## src/rtl/icache_if.sv

```systemverilog
// Bus between the instruction cache, the datapath fetch stage and the memory controller.
// The slave modport is the cache; the master modport is the surrounding system.
interface icache_if;
  logic        imemREN;
  logic [31:0] imemaddr;
  logic [31:0] imemload;
  logic        ihit;
  logic        iREN;
  logic [31:0] iaddr;
  logic [31:0] iload;
  logic        iwait;

  modport slave (
    input  imemREN, imemaddr, iload, iwait,
    output imemload, ihit, iREN, iaddr
  );

  modport master (
    output imemREN, imemaddr, iload, iwait,
    input  imemload, ihit, iREN, iaddr
  );
endinterface

```

## src/rtl/icache.sv

```systemverilog
// Direct-mapped instruction cache: 16 one-word frames, zero-latency hits,
// blocking single-word refill from the memory controller.
module icache (
  input  logic     CLK,
  input  logic     nRST,
  icache_if.slave  bus
);
  typedef enum logic {IDLE, FILL} state_t;

  state_t      state_q, state_d;
  logic [31:0] miss_addr_q, miss_addr_d;
  logic        valid_q [16];
  logic        valid_d [16];
  logic [25:0] tag_q   [16];
  logic [25:0] tag_d   [16];
  logic [31:0] data_q  [16];
  logic [31:0] data_d  [16];

  logic [3:0]  req_idx;
  logic [3:0]  fill_idx;
  logic        hit;

  assign req_idx  = bus.imemaddr[5:2];
  assign fill_idx = miss_addr_q[5:2];
  assign hit      = (state_q == IDLE) && bus.imemREN && valid_q[req_idx]
                    && (tag_q[req_idx] == bus.imemaddr[31:6]);

  always_comb begin
    state_d      = state_q;
    miss_addr_d  = miss_addr_q;
    valid_d      = valid_q;
    tag_d        = tag_q;
    data_d       = data_q;
    bus.ihit     = hit;
    bus.imemload = hit ? data_q[req_idx] : 32'h0;
    bus.iREN     = 1'b0;
    bus.iaddr    = bus.imemaddr;
    case (state_q)
      IDLE: begin
        if (bus.imemREN && !hit) begin
          miss_addr_d = bus.imemaddr;
          state_d     = FILL;
        end
      end
      FILL: begin
        // The fill runs off the latched address, so a flush on the fetch side cannot redirect it.
        bus.iREN  = 1'b1;
        bus.iaddr = miss_addr_q;
        if (!bus.iwait) begin
          valid_d[fill_idx] = 1'b1;
          tag_d[fill_idx]   = miss_addr_q[31:6];
          data_d[fill_idx]  = bus.iload;
          state_d           = IDLE;
        end
      end
      default: state_d = IDLE;
    endcase
  end

  always_ff @(posedge CLK or negedge nRST) begin
    if (!nRST) begin
      state_q     <= IDLE;
      miss_addr_q <= 32'h0;
      for (int i = 0; i < 16; i++) begin
        valid_q[i] <= 1'b0;
        tag_q[i]   <= 26'h0;
        data_q[i]  <= 32'h0;
      end
    end else begin
      state_q     <= state_d;
      miss_addr_q <= miss_addr_d;
      valid_q     <= valid_d;
      tag_q       <= tag_d;
      data_q      <= data_d;
    end
  end
endmodule

```

## src/flat_wrapper.sv

```systemverilog
// flat-port wrapper written by rule: the top's interface ports become plain ports
module icache_flat 
  (CLK, nRST, bus_imemREN, bus_imemaddr, bus_iload, bus_iwait, bus_imemload, bus_ihit, bus_iREN, bus_iaddr);
  icache_if bus_i ();
  input  logic CLK;
  input  logic nRST;
  input wire logic [$bits(bus_i.imemREN)-1:0] bus_imemREN;
  input wire logic [$bits(bus_i.imemaddr)-1:0] bus_imemaddr;
  input wire logic [$bits(bus_i.iload)-1:0] bus_iload;
  input wire logic [$bits(bus_i.iwait)-1:0] bus_iwait;
  output wire logic [$bits(bus_i.imemload)-1:0] bus_imemload;
  output wire logic [$bits(bus_i.ihit)-1:0] bus_ihit;
  output wire logic [$bits(bus_i.iREN)-1:0] bus_iREN;
  output wire logic [$bits(bus_i.iaddr)-1:0] bus_iaddr;
  assign bus_i.imemREN = bus_imemREN;
  assign bus_i.imemaddr = bus_imemaddr;
  assign bus_i.iload = bus_iload;
  assign bus_i.iwait = bus_iwait;
  assign bus_imemload = bus_i.imemload;
  assign bus_ihit = bus_i.ihit;
  assign bus_iREN = bus_i.iREN;
  assign bus_iaddr = bus_i.iaddr;
  icache u_core (.CLK(CLK), .nRST(nRST), .bus(bus_i));
endmodule
```

## config.mk

```make
export PLATFORM = ihp-sg13g2
export DESIGN_NAME = icache_flat
export DESIGN_NICKNAME = d
export VERILOG_FILES = /design/src/rtl/icache_if.sv /design/src/rtl/icache.sv /design/src/flat_wrapper.sv
export SDC_FILE = /design/constraint.sdc
export NUM_CORES = 1
export LEC_CHECK = 0
export BUFFER_PORTS_ARGS = -buffer_cell sg13g2_buf_2
export CORE_UTILIZATION = 55
export CTS_CLUSTER_DIAMETER = 100
export DETAILED_ROUTE_END_ITERATION = 10
export PLACE_DENSITY = 0.82
export SYNTH_ARGS = -nofsm -noshare
export SYNTH_HDL_FRONTEND = slang
export SYNTH_SLANG_ARGS = --single-unit
```

## constraint.sdc

```tcl
create_clock -name CLK -period 4.85 [get_ports CLK]
set_input_delay 0.2425 -clock CLK [delete_from_list [all_inputs] [get_ports CLK]]
set_output_delay 0.2425 -clock CLK [all_outputs]
set_load 0.05 [all_outputs]
```

[Yosys cells after proc, flatten, opt, wreduce, memory -nomap -nowiden]
Index checks and enable logic that the tools add are counted.
Operators by class
  reduce and logical (&&, ||, !) cells: 8
  shifts and indexed selects: 0
  bitwise gates (word level): 5
  magnitude comparators: 3
  multipliers: 0
  add/sub/neg operators: 0
  divide/modulo/power cells: 0
  muxes and demuxes: 23
  equal/unequal tests: 1
Operator list (number)
  $bwmux 512: 1
  $bwmux 416: 1
  $mux 32: 5
  $bmux 32 s4: 1
  $demux 32 s4: 1
  $bmux 26 s4: 1
  $demux 26 s4: 1
  $mux 26: 3
  $eq 26x26->1: 1
  $or 16x16->16: 1
  $ge 5x5->1 const B: 2
  $not 4->5: 2
  $mux 1: 6
  $logic_and 1x1->1: 5
  $lt 5x1->1 const B: 1
  $bmux 1 s4: 1
  $demux 1 s4: 1
  $reduce_and 2->1: 2
  $not 1->1: 2
  $pmux 1 s2: 1
  $logic_not 1->1: 1
Word-level totals
  bits in read-only memories: 0
  logic and storage cells: 90
  memories kept: 0
  output and inout bits: 66
  bits in writable memories: 0
  bits in latches: 0
  input port bits: 68
  register bits: 977

[Longest topological paths before layout]
Gate-level depths: netlist of the first run.
  depth after elaboration: 10
  mapped depth: 14
  depth with buffers taken out: 8

[Least setup slack after synthesis of the first run]
No wires, ideal clock.
  path kind: input port to output port
  from: input port bus_imemaddr[2]
  to: output port bus_imemload[0]
  data arrival time: 1.911 ns
  required time: 4.608 ns
  buffers on the path: 5
  cell stages on the path: 12
  slack: 2.697 ns
  cells stage by stage: buf_8 > buf_8 > buf_8 > mux4_1 > mux4_1 > xnor2_1 > and4_1 > nand4_1 > or4_1 > buf_4 > buf_2 > nor2b_1
Between the ends
  word-level cells in the longest chain between the ends: 7
  elaborated cells on any way between the ends: 14
  classes of those cells: eq/ne (1); mux (10); bitwise (1); reduce/logical (2)
Ends and longest elaborated chain
  start: declaration: RTL line flat_wrapper.sv:8  | input wire logic [$bits(bus_i.imemaddr)-1:0] bus_imemaddr;
  $not 4->5 (not written as such) *: RTL line icache.sv:25, icache.sv:26, icache.sv:35
  $bmux 26 s4 or $bmux 1 s4 (tied branches): RTL line icache.sv:26, icache.sv:25
  $mux 26 (not written as such) or $mux 1 (tied branches) (2 in series): RTL line icache.sv:26, icache.sv:25
  $eq 26x26->1 or $logic_and 1x1->1 (tied branches): RTL line icache.sv:26, icache.sv:25
  $logic_and 1x1->1: RTL line icache.sv:26  | && (tag_q[req_idx] == bus.imemaddr[31:6]);
  $mux 32 *: RTL line icache.sv:35  | bus.imemload = hit ? data_q[req_idx] : 32'h0;
  end: declaration: RTL line flat_wrapper.sv:11  | output wire logic [$bits(bus_i.imemload)-1:0] bus_imemload;
Every way passes the cells marked *; elsewhere a longest branch is shown, timed or not. The select of a mux whose other input is x is not followed.

[Worst setup path after layout of the first run]
  from: input port bus_imemaddr[4]
  to: output port bus_imemload[19]
The elaborated chain is that of the path after synthesis.

==> impl_results.md, run 1 <==
* Max-fanout violation count at 1
* Syn Area/Cell at between 20 and 30 um^2
* Pin count of the biggest net entering global routing at 17
* N_taps at 0
* Final ANT Viol Nets at 0
* Core ar. at between 0.1 and 0.15 mm^2
* Crit path largest cell delay at about 0.42 ns
* Synth warn at 1
* Synth cell count leaders: mux2_1 (1058), dfrbpq_1 (977), mux4_1 (267)
* Antenna violations before repair at 2
* Routed len/inst at between 40 and 50 um
* RSZ-0062 raised after global routing: false
* Area growth from synthesis to layout at 12.63%
* Critical Path RT at roughly 4.6 ns
* CP startpoint kind: input pin
* Skew-Pair Late Insertion Delay at ~0.40 ns
* Router iterations before antenna repair at 5
* Die X at between 400 and 500 um
* Design area at 0.09272 mm^2
* CTS tree: built
* Biggest area consumer among synthesized cells: dfrbpq_1
* Clk pwr share at around 27%
* Layout Nets at roughly 3400
* P_int at 23.81 mW
* Register share of total power at 58.1%
* WL final at roughly 160 mm
* Cell Chain, Critical Path: buf_2 -> buf_1 -> buf_1 -> buf_1 -> buf_1 -> buf_1 -> buf_1 -> mux4_1 -> mux4_1 -> nor2b_1 -> buf_2
* Sink Count at 977
* Worst EP arrival at about 3.3 ns
* Power Density at 314.4 mW/mm^2
* CTS buffer count at between 150 and 200
* TNS Setup at 0 ns
* Global route overflow at 0
* Most common cell in the netlist: mux2_1
* First-pass GRT wire length at about 240 mm
* Dpl cell area at 0.08420 mm^2
* Post-Synthesis Cells at between 2000 and 3000
* Htree depth at 5
* Top cells by area, synth: dfrbpq_1 (58%), mux2_1 (23%), mux4_1 (12%)
* Placed insts at 3152
* Failing checks: max-fanout violations
* Final Wtd Congestion at slightly below 0.5
* Via-per-instance ratio at about 7.8
* Leading register cell type out of synthesis: dfrbpq_1
* Final setup vio count at 0
* Maximum root-to-sink buffer count at 4
* Die height at ~420 um
* Design Power at about 29 mW
* Hold Crit Class: in -> reg
* Hold-fix buffers, CTS at 19
* Switching power total at about 5.3 mW
* Clk_skew at 0.01115 ns
* Seq cells post-synth at just under 1000
* Top cell type's share of synthesized area at between 50% and 60%
* Post-Syn Nets at about 2900
* Num ports at around 130
* Max Cap Violations at 0
* Fin cells at roughly 3400
* Gate power share at between 10% and 20%
* VDD IR max at 3.166 mV
* # Post-CTS Setup Buffers at 0
* Clk slew on worst S/H paths at approximately 0.020 ns
* Metal4 wire length at 3.592 mm
* Initial Util at between 50 and 60%
* Worst slew margin at 69.51%
* Via Count at roughly 26000
* Final min period at 3.562 ns
* Register area share after synthesis at 58.14%
* ANT cells at 0
* Leakage power at ~4300 nW
* Max Fclk at between 0.2 and 0.3 GHz
* Slowest stage cell on the critical path: buf_1
* Worst-margin pin slew at 0.7646 ns
* Worst setup EP type: output port
* Total Routing Usage GR at ~11%
* Switch share at 18.30%
* Hold WS at approximately 0.057 ns
* Crit Path Category: in -> out
* Share of cells above drive strength 1 at roughly a tenth
* Number of global-route vias before repair at approximately 29000
* Most frequent CP cell: buf_1
* Mapped cell area at 0.08232 mm^2
* # port buffers at between 100 and 150
* Iter 0 DRT Violations at approximately 1400
* Final Cycle Share at between 70 and 80%
* Wl on Metal2 at around 83 mm
* Root Buffer: buf_16
* Worst-path maximum fanout at 8
* Rows at 101
* CTS resizes at 0
* Metal3 routed WL at about 70 mm
* Die area at roughly 0.18 mm^2
* DP HPWL at about 110 mm
* Fin. Hold Viols at 0
* Status: finished, violations left
* Yosys cell types at 31
* Post-route DRC at 0
* Max-slew violation count at 0
layer usage:
layer   up-vias  track usage, %  share of wire, %
Metal4        9          0.2172               2.3
Metal5        -               0             0.092
Metal3      500           18.20                45
Metal2    13250           27.39                53
Metal1    12520               -                 -
per-stage QoR:
stage,setup slack [ns],util [%]
final,1.288,62.85
after global placement,1.384,57.07
after floorplan,2.697,-
after CTS,1.299,62.76
after global routing,1.098,62.85
after detailed placement,1.324,57.07
power groups by stage:
| stage | sequential [mW] | combinational (mW) | clock [mW] |
|---|---|---|---|
| floorplan | 16.4 | 3.53 | 0 |
| global placement | 16.8 | 4.14 | 0 |
| detailed placement | 16.9 | 4.29 | 0 |
| CTS | 16.9 | 4.37 | 7.83 |
| global route | 17.1 | 4.68 | 8.12 |
| finish | 16.9 | 4.39 | 7.84 |
critical path, delay by kind of cell:
family,cells,cell delay (ns)
multiplexers,2,0.44
buffers and inverters,8,2.46
AND/OR/NAND/NOR,1,0.17
worst paths after layout:
kind / from / end / slack (ns) / depth (start not counted)
min: bus_iwait / u_core.state_q$_DFF_PN0_ / 0.06 / 3
min in group asynchronous: nRST / u_core.data_q[207]$_DFFE_PN0P_ / 0.18 / 1
max: bus_imemaddr[4] / bus_imemload[19] / 1.29 / 11
max reg2reg: u_core.tag_q[115]$_DFFE_PN0P_ / u_core.miss_addr_q[24]$_DFFE_PN0P_ / 2.16 / 9
min reg2reg: u_core.valid_q[15]$_DFFE_PN0P_ / u_core.valid_q[15]$_DFFE_PN0P_ / 0.29 / 1
max in group asynchronous: nRST / u_core.tag_q[14]$_DFFE_PN0P_ / 3.17 / 7
flip-flops by register name (all words and copies together), names as in the netlist:
signal,count
u_core.tag_q,416
u_core.valid_q,16
u_core.data_q,512
u_core.miss_addr_q,32
u_core.state_q,1
cells by family (layout without fill, tap and decap cells):
logic type / Yosys count / count (layout) / synth area share (%)
muxes: 1325 / 1325 / 35.68
xor gates and xnor gates: 35 / 35 / 0.6172
buffers and inverters: 336 / 880 / 3.961
AOI/OAI and AO/OA: 20 / 20 / 0.2401
DFF: 977 / 977 / 58.14
and+or+nand+nor: 121 / 121 / 1.360
cell type report:
cell class / count / area (um^2)
clock inverters: 1 / 5.443
repair buffers: 693 / 5534
flip-flops and latches: 977 / 47860
inverters: 8 / 45.36
clock buffers: 178 / 8074
fillers: 6083 / 54800
multi-input cells: 1501 / 31200
cell usage in the layout, fill, tap and decap left out, drive strengths merged, types with 7 or more instances in the layout:
cell / instances
dfrbpq: 977
or2: 9
o21ai: 12
nand4: 7
dlygate4sd3: 27
mux4: 267
nor2: 9
inv: 9
mux2: 1058
buf: 844
nand2b: 19
nor2b: 40
nand2: 16
xnor2: 33
Power figures use the tool's default switching activity.
==> inputs of run 2 (changes only) <==
==> constraint.sdc (replaced) <==
create_clock -name CLK -period 3.29 [get_ports CLK]
set_input_delay 0.1645 -clock CLK [delete_from_list [all_inputs] [get_ports CLK]]
set_output_delay 0.1645 -clock CLK [all_outputs]
set_load 0.05 [all_outputs]
==> run 2 against run 1 <==
  * The run still ends with max-fanout violations unresolved
  * Power grew 48%
  * Non-clock buffer count increased by 74
  * Combinational power grew 49%
  * Global-route usage rose by 0.18 points
  * Clock-buffer cell count unchanged
  * Wire length up 1.6%
  * Clock skew grew 0.0027 ns
  * Design area rose by 1.1%
  * Critical path type unchanged
  * Critical endpoint is now bus_imemload[20]
==> impl_results.md, run 2 (synthesis gave the netlist of run 1 again) <==
* Share of cells above drive strength 1 at roughly 11%
* Final setup vio count at 0
* Final Wtd Congestion at around 0.48
* Clk slew on worst S/H paths at 0.02 ns
* TNS Setup at 0 ns
* CP startpoint kind: input pin
* Leakage power at between 4000 and 5000 nW
* Die X at roughly 420 um
* Root Buffer: buf_16
* # port buffers at 133
* Maximum root-to-sink buffer count at 4
* Skew-Pair Late Insertion Delay at about 0.4 ns
* Failing checks: max-fanout violations
* Iter 0 DRT Violations at around 1400
* Pin count of the biggest net entering global routing at 17
* Via-per-instance ratio at 7.761
* Total Routing Usage GR at between 10% and 20%
* Area growth from synthesis to layout at 13.90%
* Worst-margin pin slew at between 0.6 and 0.7 ns
* Sink Count at approximately 980
* Final Cycle Share at a little over 90%
* First-pass GRT wire length at 238.6 mm
* Critical Path RT at about 3.1 ns
* Worst-path maximum fanout at 8
* Rows at ~100
* N_taps at 0
* Htree depth at 5
* Max-fanout violation count at 1
* Fin. Hold Viols at 0
* Power Density at 459.4 mW/mm^2
* CTS tree: built
* Final min period at roughly 3.0 ns
* Largest register by flop count: u_core.data_q
* Die height at 421.9 um
* Largest register FFs at about 510
* Core ar. at between 0.1 and 0.15 mm^2
* Post-route DRC at 0
* Metal3 routed WL at ~70 mm
* CTS resizes at 0
* RSZ-0062 raised after global routing: false
* Wl on Metal2 at between 80 and 90 mm
* Initial Util at 55.80%
* Core Util, Final at a little under two thirds
* Via Count at roughly 27000
* Hold Crit Class: in -> reg
* Global route overflow at 0
* Crit Path Category: in -> out
* Number of global-route vias before repair at roughly 29000
* Die area at 0.1780 mm^2
* Routed len/inst at 46.57 um
* Clk_skew at between 0.01 and 0.015 ns
* # Post-CTS Setup Buffers at 0
* Layout Nets at approximately 3500
* Antenna violations before repair at 1
* ANT cells at 0
* Biggest regs: u_core.data_q x512, u_core.tag_q x416, u_core.miss_addr_q x32
* VDD IR max at about 3.8 mV
* Most common cell after layout, fill and taps aside: mux2_1
* Max Fclk at 0.3280 GHz
* CTS buffer count at 172
* Worst slew margin at 74.02%
* Hold-fix buffers, CTS at 57
* Max-slew violation count at 0
* Worst setup EP type: output port
* Worst EP arrival at 2.88 ns
* Status: finished, violations left
* Num ports at approximately 130
* Router iterations before antenna repair at 5
* Commonest cells after routing, fill and taps aside: mux2_1 (1058), dfrbpq_1 (977), buf_1 (508)
* Final ANT Viol Nets at 0
* WL final at around 160 mm
* Metal4 wire length at a little over 4 mm
* Max Cap Violations at 0
* DP HPWL at 114.9 mm
## run 2: per-stage QoR
step                      hold WS (ns)  setup WS, ns  power, mW  cells  area, um^2
final                           0.1422        0.2411      43.07   3433       93760
after global routing           0.07238       0.09441      44.22   3433       93760
after CTS                     0.002133        0.2278      43.00   3430       93710
after detailed placement        0.2754        0.2752      31.33   3193       84700
after global placement          0.2749        0.3418      30.85   3193       84700
after floorplan                 0.2615         1.293      29.35   2814       82320
## run 2: critical path, stage by stage
cell and delay [ns]:
buf_2 0.16, buf_2 0.23, buf_8 0.15, buf_1 0.29, buf_1 0.35, buf_1 0.33
buf_1 0.39, mux4_1 0.33, mux4_1 0.23, nor2b_1 0.09, buf_2 0.14
## run 2: final timing paths
check                      slack [ns]  depth (start not counted)                     startpoint                             end
min in group asynchronous        0.31                          2                           nRST  u_core.data_q[364]$_DFFE_PN0P_
max in group asynchronous        1.99                          6                           nRST  u_core.data_q[291]$_DFFE_PN0P_
hold / removal                   0.14                          3                   bus_iload[2]  u_core.data_q[482]$_DFFE_PN0P_
setup reg to reg                 0.65                          8       u_core.state_q$_DFF_PN0_   u_core.tag_q[408]$_DFFE_PN0P_
hold reg to reg                  0.29                          1  u_core.valid_q[7]$_DFFE_PN0P_   u_core.valid_q[7]$_DFFE_PN0P_
setup / recovery                 0.24                         11                bus_imemaddr[4]                bus_imemload[20]
## run 2: layout make-up
cell class	count	area [um^2]
Inverter	8	45.36
Clock buffer	178	8074
Clock inverter	2	10.89
Fill cell	6017	53760
Sequential cell	977	47860
Timing Repair Buffer	767	6574
Multi-Input combinational cell	1501	31200
## run 2: metal layers
layer	vias up	track usage (%)	part of all wire, %
Metal3	568	18.03	44
Metal2	13380	28.37	54
Metal4	10	0.2056	2.6
Metal5	-	0.05352	0.17
Metal1	12680	-	-
## run 2: power breakdown
| part | switching [mW] | total, mW | internal (mW) |
|---|---|---|---|
| sequential | 1.94 | 25.0 | 23.0 |
| combinational | 2.27 | 6.52 | 4.24 |
| clock | 3.73 | 11.6 | 7.87 |
==> inputs of run 3 (changes only) <==
--- a/config.mk
+++ b/config.mk
@@ -10,6 +10,7 @@
 export CTS_CLUSTER_DIAMETER = 100
 export DETAILED_ROUTE_END_ITERATION = 10
 export PLACE_DENSITY = 0.82
+export SKIP_LAST_GASP = 1
 export SYNTH_ARGS = -nofsm -noshare
 export SYNTH_HDL_FRONTEND = slang
 export SYNTH_SLANG_ARGS = --single-unit
==> constraint.sdc (replaced) <==
create_clock -name CLK -period 3.29 [get_ports CLK]
set_input_delay 0.4935 -clock CLK [delete_from_list [all_inputs] [get_ports CLK]]
set_output_delay 0.4935 -clock CLK [all_outputs]
set_load 0.05 [all_outputs]
==> run 3 against run 2 <==
  * The run still ends with max-fanout violations unresolved
  * Wire length rose by 2.0%
  * Design area fell by 0.32%
  * First-iteration DRC count fell by 3.3%
  * Register-to-register slack barely moved
  * Core utilization fell by 0.20 points
  * Power barely moved
  * Clock-buffer cell count did not move
  * Clock skew fell by 0.0023 ns
  * Critical path type unchanged
  * Critical endpoint is now bus_imemload[1]
  * Largest cell class unchanged
==> impl_results.md, run 3 (synthesis gave the netlist of run 1 again) <==
* Clk_skew at around 0.012 ns
* Worst-margin pin slew at 0.8361 ns
* Die X at about 420 um
* Worst hold start: u_core.valid_q[6]$_DFFE_PN0P_
* Slowest stage cell on the critical path: or4_1
* Iter 0 DRT Violations at 1368
* Hold Crit Class: reg -> reg
* Max-slew violation count at 0
* CP startpoint kind: input pin
* RSZ-0062 raised after global routing: false
* Status: finished, violations left
* Metal3 routed WL at 71.52 mm
* Die area at ~0.18 mm^2
* Via Count at between 20000 and 30000
* Final Wtd Congestion at roughly 0.49
* Power Density at roughly 460 mW/mm^2
* Hold-fix buffers, CTS at 0
* Metal2 GRT Util at around 29%
* # port buffers at between 100 and 150
* Maximum root-to-sink buffer count at 4
* Layout Nets at 3465
* Largest register FFs at a little over 500
* Most common cell after layout, fill and taps aside: mux2_1
* Core ar. at approximately 0.15 mm^2
* Max Cap Violations at 0
* Root Buffer: buf_16
* Crit path buffers/inverters at 7
* Core Util, Final at approximately 63%
* Worst setup EP type: output port
* VDD IR max at 7.486 mV
* Clk slew on worst S/H paths at approximately 0.02 ns
* Number of global-route vias before repair at approximately 29000
* Router iterations before antenna repair at 5
* Area growth from synthesis to layout at 13.54%
* Cell Chain, Critical Path: buf_2 -> buf_16 -> buf_8 -> buf_2 -> mux2_1 -> mux4_1 -> xnor2_1 -> nand3_1 -> o21ai_1 -> nand3_1 -> or4_1 -> buf_8 -> buf_4 -> nor2b_1 -> buf_2
* Metal4 Use GR at less than 1%
* Skew-Pair Late Insertion Delay at 0.41 ns
* Largest register by flop count: u_core.data_q
* Die height at 421.9 um
* Initial Util at 55.80%
* Max-fanout violation count at 1
* Critical Path RT at approximately 2.8 ns
* Design Power at between 40 and 50 mW
* Gr busiest metal: Metal2
* Most frequent CP cell: buf_2
* Final ANT Viol Nets at 0
* Leakage power at 4259 nW
* Biggest regs: u_core.data_q x512, u_core.tag_q x416, u_core.miss_addr_q x32
* Htree depth at 5
* Pre-CTS setup slack at approximately 0.025 ns
* Num ports at 134
* Max Fclk at 0.3166 GHz
* CTS tree: built
* ANT cells at 0
* Family with the most delay on the worst path: buffers and inverters
* Crit path largest cell delay at 0.21 ns
* Share of cells above drive strength 1 at about an eighth
* R2R Path Start: u_core.state_q$_DFF_PN0_
* Sink Count at 977
* Global route overflow at 0
* DP HPWL at between 100 and 150 mm
* Post-route DRC at 0
* N_taps at 0
* Final setup vio count at 0
* Final min period at around 3.2 ns
* Metal3 usage at a little under a fifth
* Wl on Metal2 at approximately 87 mm
* Failing checks: max-fanout violations
* Crit Path Category: in -> out
* Worst-path maximum fanout at 8
* Total Routing Usage GR at between 10% and 20%
* First-pass GRT wire length at roughly 240 mm
* Rows at 101
* Commonest cells after routing, fill and taps aside: mux2_1 (1058), dfrbpq_1 (977), buf_1 (491)
* Via-per-instance ratio at 7.896
* Fin. Hold Viols at 0
* Metal4 wire length at between 4 and 5 mm
* Worst EP arrival at roughly 2.7 ns
* CTS buffer count at between 150 and 200
* Worst setup path start: bus_imemaddr[3]
* Worst setup margin at between 0.1 and 0.15 ns
* TNS Setup at 0 ns
* Final Cycle Share at around 96%
* Pin count of the biggest net entering global routing at 17
* Routed len/inst at between 40 and 50 um
* Worst slew margin at 66.65%
* Antenna violations before repair at 2
* WL final at around 160 mm
run 3: cell count changes in the layout (fill, tap and decap cells not counted), moves of 2 or more:
cell / before / now
buf_8: 4 / 22
inv_1: 9 / 7
dlygate4sd3_1: 60 / 0
buf_4: 8 / 23
buf_1: 508 / 491
buf_2: 187 / 200
run 3: timing repair:
action	4_1_cts	5_1_grt
setup endpoints to repair	1	32
setup buffers	0	1
gates cloned	0	0
hold endpoints to repair	0	0
pin swaps	0	2
resized for setup	1	10
run 3: layout make-up:
type / count / area [um^2]
inverters: 8 / 45.36
repair buffers: 737 / 6276
clock buffers: 178 / 8074
clock inverters: 1 / 7.258
multi-input cells: 1501 / 31200
flip-flops and latches: 977 / 47860
fillers: 6002 / 54060
run 3: final timing paths:
path	endpoint	slack [ns]	depth (start not counted)
worst min-delay path	u_core.valid_q[6]$_DFFE_PN0P_	0.30	1
max in group asynchronous	u_core.tag_q[345]$_DFFE_PN0P_	1.78	6
worst min register to register	u_core.valid_q[6]$_DFFE_PN0P_	0.30	1
worst max register to register	u_core.data_q[287]$_DFFE_PN0P_	0.64	6
min in group asynchronous	u_core.data_q[223]$_DFFE_PN0P_	0.70	2
worst max-delay path	bus_imemload[1]	0.13	15
run 3: metrics by stage:
step	hold slack [ns]	area, um^2	cells
6_report	0.2955	93460	3402
5_1_grt	0.2334	93460	3402
4_1_cts	0.2244	93410	3401
3_5_place_dp	0.2827	85330	3222
3_3_place_gp	0.2765	85330	3222
2_1_floorplan	0.2625	82320	2814
run 3: per-layer routing:
layer / share of wire, % / vias to the layer above
Metal1: - / 12650
Metal2: 53 / 13580
Metal3: 44 / 627
Metal4: 3.0 / 13
Metal5: 0.066 / -
run 3: power by group:
part,internal [mW],total (mW),switching (mW)
Sequential,23.0,25.0,1.98
Combinational,4.24,6.52,2.28
Clock,7.87,11.6,3.71
Total,35.1,43.1,7.98
run 3: worst register-to-register path: cells and delay by family, from the launching register on:
family | cells | stage delay (ns)
simple gates | 3 | 1.26
buf+inv | 2 | 0.66
flops | 1 | 0.38
mux | 1 | 0.22
